--- src/rtl/reg_wb_arbiter.sv ---
// Register-file write-port arbiter: in-order writeback (port 0) shares WE3/A3/WD3
// with a multi-cycle unit (port 1) buffered in a 2-entry FIFO with anti-starvation.
module reg_wb_arbiter #(
  parameter int ADDRESS_WIDTH = 5,
  parameter int DATA_WIDTH    = 32,
  parameter int STARVE_LIMIT  = 4
) (
  input  logic                          CLK,
  input  logic                          RST_N,
  input  logic                          WB_EN0,
  input  logic [ADDRESS_WIDTH-1:0]      WB_RD0,
  input  logic [DATA_WIDTH-1:0]         WB_DATA0,
  output logic                          WB_STALL,
  input  logic                          MC_VALID,
  output logic                          MC_READY,
  input  logic [ADDRESS_WIDTH-1:0]      MC_RD,
  input  logic [DATA_WIDTH-1:0]         MC_DATA,
  output logic                          WE3,
  output logic [ADDRESS_WIDTH-1:0]      A3,
  output logic [DATA_WIDTH-1:0]         WD3,
  output logic [2**ADDRESS_WIDTH-1:0]   PENDING,
  output logic [1:0]                    BUF_COUNT
);

  localparam int NREG = 2**ADDRESS_WIDTH;

  // buffered port-1 writes; payload is never reset, only the live/pointer control is
  logic [ADDRESS_WIDTH-1:0] ent_rd   [2];
  logic [DATA_WIDTH-1:0]    ent_data [2];
  logic [1:0]               ent_live;
  logic                     wr_ptr;
  logic                     rd_ptr;
  logic [1:0]               count;
  logic [3:0]               starve;

  logic [1:0]               live_nxt;
  logic [1:0]               count_nxt;
  logic [3:0]               starve_nxt;
  logic                     p0_act;
  logic                     ready;
  logic                     accept;
  logic                     mc_keep;
  logic                     head_live;
  logic                     push;
  logic                     pop;
  logic                     kill_en;
  logic                     we;
  logic                     stall;
  logic [ADDRESS_WIDTH-1:0] a3;
  logic [DATA_WIDTH-1:0]    wd3;
  logic [NREG-1:0]          pend;

  always_comb begin
    we         = 1'b0;
    a3         = '0;
    wd3        = '0;
    stall      = 1'b0;
    push       = 1'b0;
    pop        = 1'b0;
    kill_en    = 1'b0;
    starve_nxt = starve;
    p0_act     = WB_EN0 && (WB_RD0 != '0);
    // readiness is judged before any same-cycle pop
    ready      = RST_N && (count != 2'd2);
    accept     = MC_VALID && ready;
    mc_keep    = accept && (MC_RD != '0);
    head_live  = ent_live[rd_ptr];

    if (count == 2'd0) begin
      if (p0_act) begin
        we   = 1'b1;
        a3   = WB_RD0;
        wd3  = WB_DATA0;
        push = mc_keep;
      end else if (mc_keep) begin
        we  = 1'b1;
        a3  = MC_RD;
        wd3 = MC_DATA;
      end
    end else begin
      push = mc_keep;
      if (!head_live) begin
        // a superseded entry drains without touching the write port
        pop = 1'b1;
        if (p0_act) begin
          we      = 1'b1;
          a3      = WB_RD0;
          wd3     = WB_DATA0;
          kill_en = 1'b1;
        end
      end else if (!p0_act) begin
        we         = 1'b1;
        a3         = ent_rd[rd_ptr];
        wd3        = ent_data[rd_ptr];
        pop        = 1'b1;
        starve_nxt = '0;
      end else if (starve < 4'(STARVE_LIMIT)) begin
        we         = 1'b1;
        a3         = WB_RD0;
        wd3        = WB_DATA0;
        kill_en    = 1'b1;
        starve_nxt = starve + 4'd1;
      end else begin
        stall      = 1'b1;
        we         = 1'b1;
        a3         = ent_rd[rd_ptr];
        wd3        = ent_data[rd_ptr];
        pop        = 1'b1;
        starve_nxt = '0;
      end
    end

    count_nxt = count + {1'b0, push} - {1'b0, pop};
    if (count_nxt == 2'd0) starve_nxt = '0;
  end

  // port 0 is the newer value for its destination, so older buffered writes to it die
  always_comb begin
    live_nxt = ent_live;
    for (int i = 0; i < 2; i++) begin
      if (kill_en && ent_live[i] && (ent_rd[i] == WB_RD0)) live_nxt[i] = 1'b0;
    end
    if (pop)  live_nxt[rd_ptr] = 1'b0;
    if (push) live_nxt[wr_ptr] = 1'b1;
  end

  always_comb begin
    pend = '0;
    for (int i = 0; i < 2; i++) begin
      if (ent_live[i]) pend[ent_rd[i]] = 1'b1;
    end
  end

  always_ff @(posedge CLK or negedge RST_N) begin
    if (!RST_N) begin
      ent_live <= '0;
      wr_ptr   <= 1'b0;
      rd_ptr   <= 1'b0;
      count    <= '0;
      starve   <= '0;
    end else begin
      ent_live <= live_nxt;
      count    <= count_nxt;
      starve   <= starve_nxt;
      if (push) wr_ptr <= ~wr_ptr;
      if (pop)  rd_ptr <= ~rd_ptr;
    end
  end

  always_ff @(posedge CLK) begin
    if (push) begin
      ent_rd[wr_ptr]   <= MC_RD;
      ent_data[wr_ptr] <= MC_DATA;
    end
  end

  // combinational outputs are forced quiet while reset is held
  assign WE3       = RST_N && we;
  assign A3        = RST_N ? a3  : '0;
  assign WD3       = RST_N ? wd3 : '0;
  assign WB_STALL  = RST_N && stall;
  assign MC_READY  = ready;
  assign PENDING   = pend;
  assign BUF_COUNT = count;

endmodule
--- config.mk ---
export PLATFORM = ihp-sg13g2
export DESIGN_NAME = reg_wb_arbiter
export DESIGN_NICKNAME = d
export VERILOG_FILES = /design/src/rtl/reg_wb_arbiter.sv
export SDC_FILE = /design/constraint.sdc
export NUM_CORES = 1
export LEC_CHECK = 0
export ABC_AREA = 1
export BUFFER_PORTS_ARGS = -buffer_cell sg13g2_buf_2
export CAP_MARGIN = 20
export CORE_MARGIN = 24
export CORE_UTILIZATION = 40
export DETAILED_ROUTE_END_ITERATION = 6
export GPL_TIMING_DRIVEN = 1
export MAX_ROUTING_LAYER = Metal4
export SETUP_SLACK_MARGIN = 0.3
export SKIP_LAST_GASP = 1
export SYNTH_ARGS = -nofsm -noshare
export SYNTH_HDL_FRONTEND = slang
export SYNTH_SLANG_ARGS = --single-unit
--- constraint.sdc ---
create_clock -name CLK -period 1.6 [get_ports CLK]
set_clock_uncertainty 0.1 [all_clocks]
set_input_delay 0.16 -clock CLK [delete_from_list [all_inputs] [get_ports CLK]]
set_output_delay 0.16 -clock CLK [all_outputs]
set_load 0.02 [all_outputs]
### Word level (Yosys, flattened, before mapping)

Memories as Yosys holds them, arrays and structs flattened.
Index checks and enable logic that the tools add are counted.

* $add $sub $neg: 3
* order comparisons: 9
* equal/unequal tests: 4
* mux-type cells: 57
* bitwise operators: 6
* reduce and logical (&&, ||, !) cells: 20

Operators by type and width (count)
* $mux 32: 10
* $mux 5: 8
* $or 32x32->32: 1
* $mux 1: 28
* $mux 4: 5
* $logic_and 1x1->1: 14
* $lt 5x6->1 const B: 2
* $demux 1 s5: 2
* $eq 5x5->1: 2
* $ge 5x1->1 const B: 2
* $reduce_bool 5->1: 2
* $add 4x1->4 const B: 1
* $logic_not 2->1: 2
* $lt 1x2->1 const B: 2
* $lt 4x3->1 const B: 1
* $mux 2: 2
* $add 2x1->2: 1
* $and 2x2->2: 1
* $demux 1 s1: 2
* $ge 1x1->1 const B: 2
* $ne 2x1->1 const B: 1
* $ne 2x2->1 const B: 1
* $not 1->1: 2
* $not 2->2: 1
* other kinds (4): 4

* bits in registers: 10
* bits in writable memories: 74
* input bits: 78
* output and inout bits: 74
* logic and storage cells: 106
* memories: 2

Memories
* ent_data: depth 2, width 32, rd ports 1, clocked after memory_dff 0, write ports 1, line 29 `logic [DATA_WIDTH-1:0] ent_data [2];`
* ent_rd: depth 2, width 5, rd ports 3, clocked after memory_dff 0, write ports 1, line 28 `logic [ADDRESS_WIDTH-1:0] ent_rd [2];`

### Longest topological paths before layout

* depth in word-level cells: 12
* mapped depth: 16
* mapped depth without buffers: 15

### Least setup slack after synthesis

No wires, ideal clock.

* path type: reg2out
* from: register count[0], in the netlist BUF_COUNT[0]
* to: output port WD3[10]
* arrival: 1185 ps
* data required time: 1340 ps
* setup slack: 155 ps
* cell stages (with the launch flop): 9
* path buffers: 2
* cells stage by stage: dfrbpq_1 > nor2_1 > nor3_2 > nand2_2 > nor3_1 > buf_2 > buf_4 > a221oi_1 > nor3_1

* cells in the longest elaborated chain, start to end: 8
* elaborated cells between the ends (all ways): 9
* classes of those cells: 1 x eq/ne; 4 x mux; 4 x reduce/logical

RTL lines
* from (decl): line 33 `logic [1:0] count;`
* from (signal assigned): line 143 `count <= count_nxt;`
* $ne 2x2->1: line 64 `ready = RST_N && (count != 2'd2);`
* $logic_and 1x1->1: line 64
* $logic_and 1x1->1: line 65 `accept = MC_VALID && ready;`
* $logic_and 1x1->1: line 66 `mc_keep = accept && (MC_RD != '0);`
* $mux 32: line 75 `end else if (mc_keep) begin`
* $mux 32: line 70 `if (p0_act) begin`
* $mux 32 (*): line 69 `if (count == 2'd0) begin`
* $mux 32 (*): line 160 `assign WD3 = RST_N ? wd3 : '0;`
* to (decl): line 20 `output logic [DATA_WIDTH-1:0] WD3,`

Mark *: on every way between the ends. The rest lies on a longest branch, timed or not.

### Worst setup path in the final report

* from: register count[1], in the netlist BUF_COUNT[1]
* to: output port A3[2]

* cells in the longest elaborated chain, start to end: 8
* elaborated cells between the ends (all ways): 9
* classes of those cells: 1 x eq/ne; 4 x mux; 4 x reduce/logical

RTL lines
* $ne 2x2->1: line 64
* $logic_and 1x1->1: line 64
* $logic_and 1x1->1: line 65
* $logic_and 1x1->1: line 66
* $mux 5: line 75
* $mux 5: line 70
* $mux 5 (*): line 69
* $mux 5 (*): line 159 `assign A3 = RST_N ? a3 : '0;`
* to (decl): line 19 `output logic [ADDRESS_WIDTH-1:0] A3,`

Marks and branches as above.

==> results.md <==
- Status: complete, but fails checks
- Failing checks: fanout limit, setup timing
- Setup crit end kind: output port
- Initial DRC count: 462
- Cell area after layout: 0.0158 mm²
- Place WS: -0.0103 ps
- Worst setup path class: reg -> out
- Die span in x: 205 µm
- Commonest non-fill, non-tap cell in the layout: buf_2
- HPWL Detailed: 21600 µm
- Post-synth cell types: 28
- Diode count: 0
- Switching pwr: 0.00388 W
- DRT Pass-1 Iters: 5
- Worst Path Arrival: 1530 ps
- Clock Path Buffers: 2
- Seq/Total Area, Yosys: 41.3%
- FF-to-FF path depth: 17
- Root buffer cell: buf_8
- Pleak: 658 nW
- FF-to-FF End: starve[0]$_DFFE_PN0P_
- Seq pwr share: 38.2%
- Fmax achieved: 559 MHz
- Core area: 0.0237 mm²
- HP Class: in -> reg
- Pins Over Slew Limit: 0
- Via density: 6.13
- Syn Inst Count: 646
- Metal2 wire length: 15900 µm
- Cell Pwr Density: 784 mW/mm²
- Yosys warns: 1
- Metal3 WL post-DR: 12400 µm
- Max_cap viols: 0
- Max-fanout violation count: 1
- Final setup margin: -189 ps
- TritonCTS buffer count: 17
- Part of the cycle the worst path needs: 112%
- Chip height: 205 µm
- Total wire length: 30100 µm
- Die area: 0.0420 mm²
- Post-layout util: 66.7%
- Fill count: 1079
- Critical Path Start Type: flop
- Tap cells: 0
- Share of layout cells above drive strength 1: 37.5%
- Clock net sink count: 83
- Initial antenna violation count: 0
- Most frequent cells in the layout: buf_2, o21ai_1, tiehi, nor2_1, dfrbpq_1
- Syn avg cell area: 15.3 µm²
- Routability cong.: 0.729
- Peak VDD IR: 8910 µV
- Total track usage: 12.5%
- R2R setup slack: -120 ps
- Switch share: 31.3%
- Worst reg2reg path startpoint: BUF_COUNT[1]$_DFF_PN0_
- Global route overflow: 0
- Combinational share of power: 44.0%
- Metal4 Wirelength: 1790 µm
- Worst-path clk slew: 30 ps
- # H-tree levels: 4
- DRC violations left: 0
- Crit path time final: 1790 ps
- First-pass GRT wire length: 44000 µm
- Design Power: 0.0124 W
- Site Rows: 40
- # setup viols final: 101
- Clock share of power: 17.8%
- Hold Path Stages: 4
- DR vias: 6350
- Num ports: 152
- Area Growth Syn to Fin: 60.2%
- Hold_sp: WB_EN0
- Power Internal: 0.00850 W
- FF+latch count, synth: 83
- Post-DRT Antenna Nets: 0
- Largest net degree at the start of global routing: 17
- Slew headroom: 89.1%
- RSZ-0062 raised after global routing: yes
- Hold EP: rd_ptr$_DFFE_PN0P_
- Synth Cell Area: 0.00985 mm²
- Final hold vios: 0
- Crit path required time: 1340 ps
- Nets@finish: 1103
- Port buffer count: 151
- Vias in the first global route: 6316
- Final non-filler cell total: 1036
- Inst Count DP: 902
- Starting Density: 41.6%
- CP Max Fanout: 5
- Avg WL per Cell: 29.1 µm
- Worst-margin pin slew: 273 ps
- Post-DP Area: 0.0123 mm²
- Clock Latency Late Sink: 300 ps
- CTS tree: done
registers in the layout, summed over array words and instances (netlist names):
| register | cells |
|---|---|
| ent_live | 2 |
| starve | 3 |
| wr_ptr | 1 |
| ent_rd | 10 |
| BUF_COUNT | 2 |
| rd_ptr | 1 |
| ent_data | 64 |
through the flow:
stage                     TNS, ps  hold WS [ps]
after floorplan                 0           157
after global placement          0           182
after detailed placement  -0.0103           183
after CTS                   -2080           107
after global routing       -15810           180
final                       -7050           196
cells in the mapped netlist (all sizes together):
cell type | n | area share (%)
nand3 | 18 | 1.7
nor4 | 1 | 0.11
nor2 | 77 | 5.7
buf | 58 | 5.5
o21ai | 79 | 7.3
xor2 | 6 | 0.88
xnor2 | 8 | 1.2
nor2b | 2 | 0.22
a22oi | 37 | 4.1
nor3 | 56 | 5.2
mux2 | 64 | 12
nand4 | 1 | 0.11
tiehi | 1 | 0.074
dfrbpq | 83 | 41
a221oi | 38 | 5.6
inv | 29 | 1.8
a21oi | 5 | 0.57
a21o | 7 | 0.90
nand2 | 76 | 6.2
worst max path at each step:
stage,slack [ps],to,start,cells past startpoint
after floorplan,280,WD3[10],rd_ptr$_DFFE_PN0P_,9
after global placement,40,WD3[24],WB_RD0[1],11
after detailed placement,-0.01,WD3[24],WB_RD0[3],11
after CTS,-90,WD3[25],BUF_COUNT[1]$_DFF_PN0_,10
after global routing,-270,A3[2],BUF_COUNT[1]$_DFF_PN0_,9
final,-190,A3[2],BUF_COUNT[1]$_DFF_PN0_,9
kinds of logic after synthesis:
logic type / Yosys count / share of synthesized area (%)
other: 1 / 0.0737
buffers and inverters: 87 / 7.24
multiplexers: 64 / 11.8
AND/OR/NAND/NOR: 231 / 19.2
flip-flops: 83 / 41.3
AO/OA/AOI/OAI: 166 / 18.4
XOR/XNOR: 14 / 2.06
power groups by stage:
| stage | sequential (W) | clock, W | combinational (W) |
|---|---|---|---|
| 6_report | 0.00473 | 0.00221 | 0.00545 |
| 5_1_grt | 0.00481 | 0.00231 | 0.00584 |
| 3_3_place_gp | 0.00467 | 0 | 0.00376 |
| 4_1_cts | 0.00469 | 0.00222 | 0.00465 |
| 3_5_place_dp | 0.00470 | 0 | 0.00387 |
| 2_1_floorplan | 0.00449 | 0 | 0.00285 |
timing repair:
| action | in CTS | in global routing |
|---|---|---|
| pin swaps | 40 | 61 |
| resized for setup | 134 | 92 |
| hold buffers | 39 | 0 |
| endpoints found under the setup margin | 148 | 152 |
| hold endpoints to repair | 74 | 0 |
| setup buffers | 43 | 22 |
final cells by class:
cell class / instances / area [µm²] / area share, %
sequential: 83 / 4090 / 25.9
inverter: 29 / 241 / 1.53
tie: 74 / 537 / 3.40
timing repair buffer: 345 / 4550 / 28.8
clock inverter: 13 / 70.8 / 0.448
clock buffer: 17 / 749 / 4.75
multi-input combinational: 475 / 5550 / 35.2
per-layer routing:
layer	track usage (%)	share of wire, %	vias to the layer above
Metal5	-	0	-
Metal4	0.388	5.9	0
Metal3	13.6	41	304
Metal2	23.1	53	2973
Metal1	-	-	3073
worst max-delay path, stage by stage, from the launching register on:
cell      delay, ps
dfrbpq_2        210
nor2_2          120
inv_2           110
nor3_2          180
buf_1           120
buf_2            80
buf_8            70
a221oi_1         80
nor3_2          120
buf_2           140
No activity file was read; power rests on OpenSTA's default activity.
